$ cat src/rtl/button_seq_fsm.sv
// Button sequence detector: arm, settle, confirm, then lock out re-arming.
// outp is Mealy (state plus current b); hit_cnt counts confirms and saturates at 255.
module button_seq_fsm #(
  parameter int unsigned      NB        = 3,
  parameter logic [NB-1:0]    ARM_MASK  = 3'b011,
  parameter logic [NB-1:0]    CONF_MASK = 3'b010,
  parameter int unsigned      EARLY_IDX = 2,
  parameter int unsigned      SETTLE    = 2,
  parameter int unsigned      LOCKOUT   = 4
) (
  input  logic          clk,
  input  logic          rst_n,
  input  logic [NB-1:0] b,
  input  logic          en,
  input  logic          abort,
  output logic          outp,
  output logic          busy,
  output logic [7:0]    hit_cnt
);

  typedef enum logic [1:0] {
    IDLE   = 2'd0,
    SET_ST = 2'd1,
    CHECK  = 2'd2,
    LOCK   = 2'd3
  } state_t;

  localparam logic [7:0] SETTLE_LD = 8'(SETTLE - 1);
  localparam logic [7:0] LOCK_LD   = 8'(LOCKOUT - 1);

  state_t     state, state_nx;
  logic [7:0] cnt, cnt_nx;
  logic       hit_inc;

  always_ff @(posedge clk) begin
    if (!rst_n) begin
      state   <= IDLE;
      cnt     <= 8'd0;
      hit_cnt <= 8'd0;
    end else begin
      state <= state_nx;
      cnt   <= cnt_nx;
      if (hit_inc && hit_cnt != 8'hFF) hit_cnt <= hit_cnt + 8'd1;
    end
  end

  always_comb begin
    state_nx = state;
    cnt_nx   = cnt;
    hit_inc  = 1'b0;
    outp     = 1'b0;
    unique case (state)
      IDLE: begin
        if (en && (b & ARM_MASK) != '0) begin
          state_nx = SET_ST;
          cnt_nx   = SETTLE_LD;
        end
      end
      SET_ST: begin
        // Early output only on the last settle cycle.
        if (cnt == 8'd0) begin
          outp     = b[EARLY_IDX];
          state_nx = CHECK;
        end else begin
          cnt_nx = cnt - 8'd1;
        end
      end
      CHECK: begin
        outp = 1'b1;
        if ((b & CONF_MASK) != '0) begin
          state_nx = LOCK;
          cnt_nx   = LOCK_LD;
          hit_inc  = 1'b1;
        end else begin
          state_nx = IDLE;
        end
      end
      LOCK: begin
        if (cnt == 8'd0) state_nx = IDLE;
        else             cnt_nx   = cnt - 8'd1;
      end
      default: begin
        state_nx = IDLE;
        cnt_nx   = 8'd0;
      end
    endcase
    // Abort overrides everything, including a confirm in CHECK.
    if (abort) begin
      state_nx = IDLE;
      cnt_nx   = 8'd0;
      hit_inc  = 1'b0;
    end
  end

  assign busy = (state != IDLE);

endmodule
$ cat config.mk
export PLATFORM = ihp-sg13g2
export DESIGN_NAME = button_seq_fsm
export DESIGN_NICKNAME = d
export VERILOG_FILES = /design/src/rtl/button_seq_fsm.sv
export SDC_FILE = /design/constraint.sdc
export NUM_CORES = 1
export LEC_CHECK = 0
export BUFFER_PORTS_ARGS = -buffer_cell sg13g2_buf_4
export CORE_AREA = 20 20 83 86
export CTS_BUF_LIST = sg13g2_buf_2
export CTS_CLUSTER_SIZE = 6
export DETAILED_ROUTE_END_ITERATION = 7
export DIE_AREA = 0 0 103 106
export GPL_ROUTABILITY_DRIVEN = 0
export MAX_ROUTING_LAYER = Metal4
export PLACE_DENSITY = 0.78
export SLEW_MARGIN = 20
export SYNTH_ARGS = -nofsm -noshare
export SYNTH_HDL_FRONTEND = slang
export SYNTH_SLANG_ARGS = --single-unit
$ cat constraint.sdc
create_clock -name clk -period 1 [get_ports clk]
set_clock_uncertainty 0.05 [all_clocks]
set_input_delay 0.1 -clock clk [delete_from_list [all_inputs] [get_ports clk]]
set_output_delay 0.1 -clock clk [all_outputs]
set_load 0.02 [all_outputs]
==> summary.txt, run 1 <==
Worst setup path
  – Worst R2R End: state[1]$_SDFFE_PP0P_
  – Critical setup path kind: flip-flop to output port
  – Crit Path Max Fanout: 2
  – Startpoint Class: flip-flop
  – R2r setup slk: -0.12 ns
  – Critical Path Sink: outp
  – Reg2reg start: cnt[7]$_SDFFE_PP0P_
  – Critical Path Start: cnt[7]$_SDFFE_PP0P_
  – R2R depth: 7
  – Worst path arrival time: 1.01 ns
  – Worst Setup End Kind: output port
  – Worst Path Required: 0.85 ns

Global route
  – Grt ovf: 0
  – Largest net degree at the start of global routing: 8
  – Initial antenna violation count: 0
  – First-pass GRT wire length: 6.22 mm
  – Tot GR Track Use: 0.0739
  – Vias in the first global route: 1,057

Floorplanning
  – Die Y: 106 um
  – Die X-Extent: 103 um
  – Row Count: 16
  – Core area: 3770 um^2
  – Boundary pin count: 17
  – Initial core utilization: 0.498
  – Tap cells: 0
  – Die footprint: 10,900 um^2

Drt
  – Vias: 1,157
  – Wl on Metal2: 2.11 mm
  – DRT Wirelength: 4.02 mm
  – Metal4 WL: 328 um
  – Wire per inst: 20.3 um
  – Detail Route Antenna Nets: 0
  – Metal3 routed WL: 1.58 mm
  – DR iter-0 viols: 92
  – Pre-Repair DR Iteration Count: 4
  – Vias/cell: 5.84
  – DRC Markers: 0
  – Highest Signal Layer: Metal4

Layout
  – Post-route cell area: 2670 um^2
  – Layout area overhead: 42.1%
  – Nets@finish: 205
  – Antenna cells: 0
  – Share of layout cells above drive strength 1: 0.278
  – Commonest non-fill, non-tap cell in the layout: buf_1
  – Commonest non-fill, non-tap cells in the layout: buf_1, tiehi, buf_4

Clock network
  – TritonCTS clock tree: done
  – CTS clk-pin slew, worst paths: 0.05 ns
  – Maximum clock path buffer count: 2
  – Worst-skew pair later-pin latency: 0.19 ns
  – Htree depth: 2
  – Sink Count: 18
  – Root Driver: buf_2
  – Num CTS Buffers: 5

Yosys
  – Post-synthesis cell count: 121
  – Post-Syn Area: 1880 um^2
  – Syn avg cell area: 15.5 um^2
  – Ys Warns: 1
  – Distinct cells, synth: 23
  – Synth Register Bits: 18
  – Sequential share of the synthesized area: 0.470

Place
  – Placed cell area: 2420 um^2
  – Port Buffers: 16
  – Setup WS pre-CTS: -0.0494 ns
  – Hpwl dp: 3.13 mm

STA
  – Final WS setup: -0.157 ns
  – Pins over their fanout limit: 0
  – Least-Margin Pin Slew: 0.179 ns
  – Max-slew violations: 0
  – Final period util: 1.16
  – Fin. Hold Viols: 0
  – Fmax: 865 MHz
  – Final setup fails: 14
  – RSZ-0062 raised after global routing: true
  – Crit path time final: 1.16 ns
  – WHS: 0.0401 ns
  – Rel. slew slack: 0.929

Job
  – Max Cap Violations: 0

Power and ir drop
  – Pleak: 0.0862 uW
  – PD cells: 572 nW/um^2
  – Design Power: 1530 uW
  – Peak supply drop: 4.68 mV

Outcome
  – Failing checks: setup timing
  – Status: finished with violations

Min path
  – Worst Hold Class: input port to flip-flop
## synthesized netlist by cell type, drive strengths merged
| cell | number | share of area |
|---|---|---|
| dfrbpq | 18 | 0.47 |
| o21ai | 15 | 0.072 |
| a21oi | 13 | 0.063 |
| inv | 9 | 0.026 |
| nand2 | 9 | 0.035 |
| nor2 | 9 | 0.035 |
| nand3 | 6 | 0.029 |
| nor3 | 6 | 0.037 |
| nand2b | 5 | 0.024 |
| mux2 | 4 | 0.039 |
| or3 | 4 | 0.027 |
| a21o | 3 | 0.020 |
| and3 | 3 | 0.020 |
| nand3b | 3 | 0.020 |
| nor4 | 3 | 0.029 |
| a22oi | 2 | 0.012 |
| and2 | 2 | 0.0097 |
| buf | 2 | 0.0097 |
| nor2b | 2 | 0.0097 |
| or2 | 2 | 0.0097 |
| tiehi | 1 | 0.0039 |
## timing repair
action | 4_1_cts | 5_1_grt
resized for setup | 7 | 21
pin swaps | 11 | 12
setup endpoints to repair | 10 | 18
setup buffers | 4 | 9
hold buffers | 0 | 0
## cells by family (layout without fill, tap and decap cells)
family,after synthesis,in the layout,share of synthesized area
multiplexers,4,4,0.0386
AO/OA/AOI/OAI,33,33,0.167
flip-flops,18,18,0.470
AND/OR/NAND/NOR,54,54,0.285
buffers and inverters,11,71,0.0358
other,1,18,0.00386
## worst min path at each step
stage                                   end   from  slack (ns)  depth (start not counted)
global placement    hit_cnt[0]$_SDFFE_PN0P_  rst_n        0.22                          3
detailed placement  hit_cnt[0]$_SDFFE_PN0P_  rst_n        0.22                          3
global route        hit_cnt[0]$_SDFFE_PN0P_  rst_n        0.02                          3
CTS                 hit_cnt[0]$_SDFFE_PN0P_  rst_n        0.02                          3
floorplan             state[1]$_SDFFE_PP0P_  abort        0.19                          2
finish              hit_cnt[0]$_SDFFE_PN0P_  rst_n        0.04                          3
## through the flow
stage                util  TNS (ns)  instances
floorplan               -   -0.0562        138
global placement    0.640   -0.0245        179
detailed placement  0.640    -0.272        179
CTS                 0.673    -0.360        190
global route        0.707     -1.56        198
finish              0.707    -0.609        198
## flip-flops by register name, summed over array words and instances (netlist names)
name     count
hit_cnt      8
cnt          8
state        2
## where the power goes
part / total [uW] / internal [uW] / switching [uW]
Combinational: 255 / 122 / 133
Clock: 255 / 105 / 150
Sequential: 1020 / 1010 / 10.5
Total: 1530 / 1230 / 293
## critical path: stages (launching register included)
cell and delay (ns):
dfrbpq_2 0.20, nor4_2 0.17, nand3_1 0.13, buf_2 0.11, o21ai_1 0.09, buf_4 0.12
## area by class of cell
cell class	count	area [um^2]
Timing Repair Buffer	55	548
Tie cell	18	131
Multi-Input combinational cell	91	989
Clock buffer	5	45.4
Clock inverter	2	10.9
Inverter	9	49.0
Fill cell	174	1100
Sequential cell	18	896
## layer usage
metal | track usage | up-vias
Metal4 | 0 | 0
Metal5 | - | -
Metal2 | 0.151 | 510
Metal3 | 0.0718 | 72
Metal1 | - | 575
Power figures use the tool's default switching activity.
==> run 2: changes to the inputs <==
- CAP_MARGIN: default -> 0
- CELL_PAD_IN_SITES_DETAIL_PLACEMENT: default -> 1
- CELL_PAD_IN_SITES_GLOBAL_PLACEMENT: default -> 1
- CORE_AREA: 20 20 83 86 -> default
- CORE_MARGIN: default -> 20
- CORE_UTILIZATION: default -> 41
- DIE_AREA: 0 0 103 106 -> default
- PLACE_DENSITY: 0.78 -> 0.83
==> run 2 against run 1 <==
  * The flow still finishes with violations (setup timing)
  * Total power is 4.6% higher
  * Routed wire length is 25% higher
  * Maximum frequency is 3.1% lower
  * Combinational power is 7.8% higher
  * Sequential power hardly changed
  * Clock power is 20% higher
  * Utilization is 6.6 points lower
  * Critical endpoint unchanged
==> summary.txt, run 2 (synthesis gave the netlist of run 1 again) <==
Floorplanning
  – Row Count: 17 (was 16)
  – Boundary pin count: 17 (unchanged)
  – Die footprint: 11,600 um^2 (was 10,900 um^2)
  – Tap cells: 0 (unchanged)
  – Die X-Extent: 108 um (was 103 um)
  – Core area: 4320 um^2 (was 3770 um^2)
  – Initial core utilization: 0.435 (was 0.498)
  – Die Y: 108 um (was 106 um)

Drt
  – Pre-Repair DR Iteration Count: 4 (unchanged)
  – Vias/cell: 5.72 (was 5.84)
  – DR iter-0 viols: 96 (was 92)
  – Wire per inst: 24.3 um (was 20.3 um)
  – Metal4 WL: 336 um (was 328 um)
  – Vias: 1,179 (was 1,157)
  – Detail Route Antenna Nets: 0 (unchanged)
  – Wl on Metal2: 2.88 mm (was 2.11 mm)
  – DRC Markers: 0 (unchanged)
  – DRT Wirelength: 5.01 mm (was 4.02 mm)
  – Metal3 routed WL: 1.80 mm (was 1.58 mm)
  – Highest Signal Layer: Metal4 (unchanged)

Layout
  – Post-route cell area: 2770 um^2 (was 2670 um^2)
  – Biggest regs: cnt x8, hit_cnt x8, state x2 (unchanged)
  – Commonest non-fill, non-tap cell in the layout: buf_1 (unchanged)
  – Share of layout cells above drive strength 1: 0.272 (was 0.278)
  – Final non-filler cell total: 206 (was 198)
  – Antenna cells: 0 (unchanged)
  – Nets@finish: 212 (was 205)
  – Layout area overhead: 47.5% (was 42.1%)
  – Commonest non-fill, non-tap cells in the layout: buf_1, tiehi, buf_4 (unchanged)

Worst setup path
  – CP Cell Sequence: nor4_2, nand3_1, buf_4, o21ai_1, buf_4 (was nor4_2, nand3_1, buf_2, o21ai_1, buf_4)
  – Critical setup path kind: flip-flop to output port (unchanged)
  – Worst path arrival time: 1.04 ns (was 1.01 ns)
  – R2R depth: 7 (unchanged)
  – CP dominant cell by count: buf_4
  – CP delay by family, top: simple AND/OR/NAND/NOR gates (unchanged)
  – Crit Path Max Fanout: 2 (unchanged)
  – Reg2reg start: cnt[4]$_SDFFE_PP0P_ (was cnt[7]$_SDFFE_PP0P_)
  – R2r setup slk: -0.18 ns (was -0.12 ns)
  – CP max-delay cell: dfrbpq_1 (was dfrbpq_2)
  – Worst Setup End Kind: output port (unchanged)
  – Max incr delay on CP: 0.20 ns (about the same)
  – Worst Path Required: 0.85 ns (about the same)
  – Startpoint Class: flip-flop (unchanged)
  – Worst R2R End: cnt[4]$_SDFFE_PP0P_ (was state[1]$_SDFFE_PP0P_)
  – CP bufs+invs: 2 (unchanged)

Clock network
  – TritonCTS clock tree: done (unchanged)
  – Root Driver: buf_2 (unchanged)
  – CTS clk-pin slew, worst paths: 0.07 ns (was 0.05 ns)
  – Maximum clock path buffer count: 2 (unchanged)
  – Sink Count: 18 (unchanged)
  – Num CTS Buffers: 5 (unchanged)
  – Htree depth: 2 (unchanged)
  – Worst-skew pair later-pin latency: 0.21 ns (was 0.19 ns)

STA
  – Pins over their fanout limit: 0 (unchanged)
  – Max-slew violations: 0 (unchanged)
  – RSZ-0062 raised after global routing: true (unchanged)
  – Crit path time final: 1.19 ns (was 1.16 ns)
  – Final setup fails: 17 (was 14)
  – Fin. Hold Viols: 0 (unchanged)
  – WHS: 0.0834 ns (was 0.0401 ns)
  – Fmax: 838 MHz (was 865 MHz)
  – Rel. slew slack: 0.933 (was 0.929)
  – Final WS setup: -0.193 ns (was -0.157 ns)
  – Least-Margin Pin Slew: 0.168 ns (was 0.179 ns)
  – Final period util: 1.19 (was 1.16)

Power and ir drop
  – Part of the power in combinational logic: 0.173 (was 0.167)
  – Power share of the clock group: 0.193 (was 0.167)
  – Peak supply drop: 4.08 mV (was 4.68 mV)
  – PD cells: 576 nW/um^2 (was 572 nW/um^2)
  – Sw Share: 0.210 (was 0.192)
  – P_sw: 336 uW (was 293 uW)
  – Pleak: 0.0845 uW (was 0.0862 uW)
  – Internal: 1260 uW (was 1230 uW)
  – Sequential Power Share: 0.635 (was 0.666)
  – Design Power: 1600 uW (was 1530 uW)

Global route
  – Vias in the first global route: 1,205 (was 1,057)
  – Grt ovf: 0 (unchanged)
  – Tot GR Track Use: 0.0827 (was 0.0739)
  – Initial antenna violation count: 0 (unchanged)
  – First-pass GRT wire length: 7.37 mm (was 6.22 mm)
  – Largest net degree at the start of global routing: 9 (was 8)

Min path
  – Worst Min Path Start: rst_n (unchanged)
  – Hold Path Sink: state[1]$_SDFFE_PP0P_ (was hit_cnt[0]$_SDFFE_PN0P_)
  – Hold path depth: 3 (unchanged)
  – Worst Hold Class: input port to flip-flop (unchanged)

Outcome
  – Status: finished with violations (unchanged)
  – Failing checks: setup timing (unchanged)

Place
  – Placed cells: 182 (was 179)
  – Setup WS pre-CTS: -0.0727 ns (was -0.0494 ns)
  – Placed cell area: 2450 um^2 (was 2420 um^2)
  – Hpwl dp: 3.45 mm (was 3.13 mm)
  – Port Buffers: 16 (unchanged)

Job
  – Max Cap Violations: 0 (unchanged)
[run 2: cell count changes in the layout (fill, tap and decap cells not counted), moves of 2 or more]
cell and delta:
buf_1 +4, buf_8 +2, dfrbpq_2 -4, dfrbpq_1 +4
[run 2: how the worst max path moves through the flow]
stage	cells past startpoint	start	endpoint	slack, ns
final	5	cnt[4]$_SDFFE_PP0P_	outp	-0.19
after global routing	5	cnt[7]$_SDFFE_PP0P_	outp	-0.29
after CTS	5	cnt[1]$_SDFFE_PP0P_	outp	-0.17
after detailed placement	6	state[0]$_SDFFE_PP0P_	hit_cnt[1]$_SDFFE_PN0P_	-0.07
after global placement	4	state[0]$_SDFFE_PP0P_	hit_cnt[5]$_SDFFE_PN0P_	-0.04
after floorplan	4	state[0]$_SDFFE_PP0P_	hit_cnt[4]$_SDFFE_PN0P_	-0.03
[run 2: worst reg2reg max path, stage delays in order, from the launching register on]
cell and delay [ns]:
dfrbpq_1 0.20, nor4_2 0.17, nand3_1 0.11, buf_4 0.10, buf_1 0.07, buf_2 0.09
a21o_1 0.15, o21ai_1 0.11
[run 2: metrics by stage]
step / util / TNS, ns
final: 0.642 / -2.04
after floorplan: - / -0.0562
after global placement: 0.567 / -0.103
after global routing: 0.642 / -3.38
after CTS: 0.600 / -0.921
after detailed placement: 0.567 / -0.278
[run 2: final cells by class]
type	instances	area, um^2
fill	326	1550
sequential	18	889
clock inverter	2	10.9
multi-input combinational	91	998
inverter	9	49.0
clock buffer	6	54.4
timing repair buffer	62	639
tie	18	131
[run 2: timing repair]
action / 4_1_cts / 5_1_grt
pin swaps: 8 / 10
endpoints found under the setup margin: 15 / 19
setup buffers: 7 / 10
hold buffers: 0 / 0
resized for setup: 7 / 23
[run 2: power groups by stage]
| stage | combinational, uW | clock, uW | sequential [uW] |
|---|---|---|---|
| detailed placement | 220 | 0 | 1030 |
| finish | 275 | 307 | 1010 |
| CTS | 226 | 308 | 1010 |
| global route | 295 | 349 | 1010 |
| global placement | 211 | 0 | 1030 |
| floorplan | 134 | 0 | 1030 |
[run 2: per-layer routing]
metal / vias to the layer above / global-route usage
Metal4: 0 / 0.00560
Metal5: - / -
Metal3: 59 / 0.0774
Metal1: 594 / -
Metal2: 526 / 0.167
==> run 3: changes to the inputs <==
- CORE_UTILIZATION: 41 -> 25
- PLACE_DENSITY: 0.83 -> 0.56
==> run 3 against run 2 <==
  * The flow still finishes with violations (setup timing)
  * Sequential power about the same
  * Sequential share of layout area down 0.35 points
  * Maximum frequency up 4.1%
  * Design area up 1.3%
  * Flip-flop and latch count unchanged
  * Clock-buffer cell count down 1
  * Via count down 6.4%
  * Register-to-register slack better by 0.08 ns
  * First-iteration DRC count down 83%
  * Global-route usage down 2.7 points
  * Critical path type unchanged
  * Critical endpoint unchanged
  * Largest cell class unchanged
==> summary.txt, run 3 (synthesis gave the netlist of run 1 again) <==
Outcome
  – Status: finished with violations (unchanged)
  – Failing checks: setup timing (unchanged)

Worst setup path
  – Critical setup path kind: flip-flop to output port (unchanged)
  – Worst Setup End Kind: output port (unchanged)
  – Worst Path Required: 0.85 ns (about the same)
  – Startpoint Class: flip-flop (unchanged)
  – Crit Path Max Fanout: 2 (unchanged)
  – Worst path arrival time: 1.00 ns (was 1.04 ns)

Drt
  – DRC Markers: 0 (unchanged)
  – Vias/cell: 5.25 (was 5.72)
  – Wire per inst: 21.0 um (was 24.3 um)
  – Pre-Repair DR Iteration Count: 4 (unchanged)
  – DR iter-0 viols: 16 (was 96)
  – Detail Route Antenna Nets: 0 (unchanged)
  – Vias: 1,103 (was 1,179)
  – DRT Wirelength: 4.42 mm (was 5.01 mm)

STA
  – WHS: 0.122 ns (was 0.0834 ns)
  – RSZ-0062 raised after global routing: true (unchanged)
  – Final WS setup: -0.147 ns (was -0.193 ns)
  – Rel. slew slack: 0.936 (was 0.933)
  – Pins over their fanout limit: 0 (unchanged)
  – Max-slew violations: 0 (unchanged)
  – Final setup fails: 13 (was 17)
  – Fin. Hold Viols: 0 (unchanged)
  – Fmax: 872 MHz (was 838 MHz)
  – Least-Margin Pin Slew: 0.160 ns (was 0.168 ns)
  – Final period util: 1.15 (was 1.19)
  – Crit path time final: 1.15 ns (was 1.19 ns)

Floorplanning
  – Boundary pin count: 17 (unchanged)
  – Initial core utilization: 0.261 (was 0.435)
  – Tap cells: 0 (unchanged)
  – Die Y: 127 um (was 108 um)
  – Die X-Extent: 127 um (was 108 um)
  – Core area: 7190 um^2 (was 4320 um^2)
  – Die footprint: 16,000 um^2 (was 11,600 um^2)
  – Row Count: 22 (was 17)

Place
  – Placed cell area: 2510 um^2 (was 2450 um^2)
  – Hpwl dp: 3.42 mm (was 3.45 mm)
  – Port Buffers: 16 (unchanged)

Clock network
  – TritonCTS clock tree: done (unchanged)
  – Worst-skew pair later-pin latency: 0.19 ns (was 0.21 ns)
  – Root Driver: buf_2 (unchanged)
  – Hold-fix buffer count after cts: 0 (unchanged)
  – CTS clk-pin slew, worst paths: 0.06 ns (was 0.07 ns)
  – Htree depth: 2 (unchanged)
  – Num CTS Buffers: 5 (unchanged)
  – Maximum clock path buffer count: 2 (unchanged)
  – Sink Count: 18 (unchanged)

Power and ir drop
  – Internal: 1250 uW (was 1260 uW)
  – Sequential Power Share: 0.657 (was 0.635)
  – Pleak: 0.269 uW (was 0.0845 uW)
  – Power share of the clock group: 0.171 (was 0.193)
  – PD cells: 553 nW/um^2 (was 576 nW/um^2)
  – Sw Share: 0.196 (was 0.210)
  – P_sw: 303 uW (was 336 uW)
  – Part of the power in combinational logic: 0.172 (was 0.173)
  – Peak supply drop: 4.04 mV (was 4.08 mV)

Global route
  – Vias in the first global route: 1,165 (was 1,205)
  – Grt ovf: 0 (unchanged)
  – Initial antenna violation count: 0 (unchanged)
  – Largest net degree at the start of global routing: 8 (was 9)
  – Tot GR Track Use: 0.0559 (was 0.0827)
  – First-pass GRT wire length: 7.14 mm (was 7.37 mm)

Layout
  – Commonest non-fill, non-tap cell in the layout: buf_1 (unchanged)
  – Nets@finish: 217 (was 212)
  – Multi-input logic area: 996 um^2 (was 998 um^2)
  – Filler cell count: 529 (was 326)
  – Commonest non-fill, non-tap cells in the layout: buf_1, tiehi, buf_4 (unchanged)
  – Antenna cells: 0 (unchanged)
  – Share of layout cells above drive strength 1: 0.276 (was 0.272)
  – Layout area overhead: 49.5% (was 47.5%)
  – Biggest regs: cnt x8, hit_cnt x8, state x2 (unchanged)
  – Post-route cell area: 2810 um^2 (was 2770 um^2)
  – Register Area: 891 um^2 (was 889 um^2)

Min path
  – Worst Hold Class: input port to flip-flop (unchanged)

Job
  – Max Cap Violations: 0 (unchanged)
run 3: path summary, 6_finish.rpt:
kind | startpoint | endpoint | slack (ns) | depth (start not counted)
setup / recovery | cnt[3]$_SDFFE_PP0P_ | outp | -0.15 | 5
hold / removal | abort | state[0]$_SDFFE_PP0P_ | 0.12 | 3
setup reg to reg | cnt[3]$_SDFFE_PP0P_ | state[1]$_SDFFE_PP0P_ | -0.10 | 7
hold reg to reg | hit_cnt[7]$_SDFFE_PN0P_ | hit_cnt[7]$_SDFFE_PN0P_ | 0.28 | 2
run 3: power groups by stage:
stage	registers, uW	logic [uW]	clock network [uW]
6_report	1020	267	265
5_1_grt	1020	292	311
3_3_place_gp	1030	218	0
4_1_cts	1010	235	286
3_5_place_dp	1030	228	0
2_1_floorplan	1030	134	0
run 3: repair_timing:
item	4_1_cts	5_1_grt
resized for setup	12	20
setup buffers	13	4
endpoints found under the hold margin	0	0
cloned	0	0
pin swaps	14	14
setup endpoints to repair	15	20
run 3: critical path, cell delays in order, from the launching register on:
cell and delay, ns:
dfrbpq_2 0.20, nor4_2 0.16, nand3_1 0.12, buf_2 0.11
o21ai_1 0.09, buf_4 0.13
run 3: final cells by class:
cell class              instances  area share
tie cells                      18      0.0465
multi-input cells              91       0.355
clock buffers                   5      0.0162
clock inverters                 2     0.00388
flip-flops and latches         18       0.317
inverters                       9      0.0175
repair buffers                 67       0.244
run 3: stage by stage:
step	TNS, ns	setup WS [ns]	util	power (uW)	std cells
3_5_place_dp	-0.288	-0.0812	0.350	1260	191
4_1_cts	-0.887	-0.189	0.379	1530	210
6_report	-0.705	-0.147	0.391	1550	210
2_1_floorplan	-0.0562	-0.0281	-	1170	138
3_3_place_gp	-0.0929	-0.0316	0.350	1250	191
5_1_grt	-1.79	-0.242	0.391	1620	210
run 3: metal layers:
| layer | GRT usage | wire length, um | up-vias |
|---|---|---|---|
| Metal3 | 0.0586 | 1840 | 14 |
| Metal5 | - | 0 | - |
| Metal4 | 0 | 55 | 0 |
| Metal2 | 0.108 | 2520 | 492 |
| Metal1 | - | - | 597 |
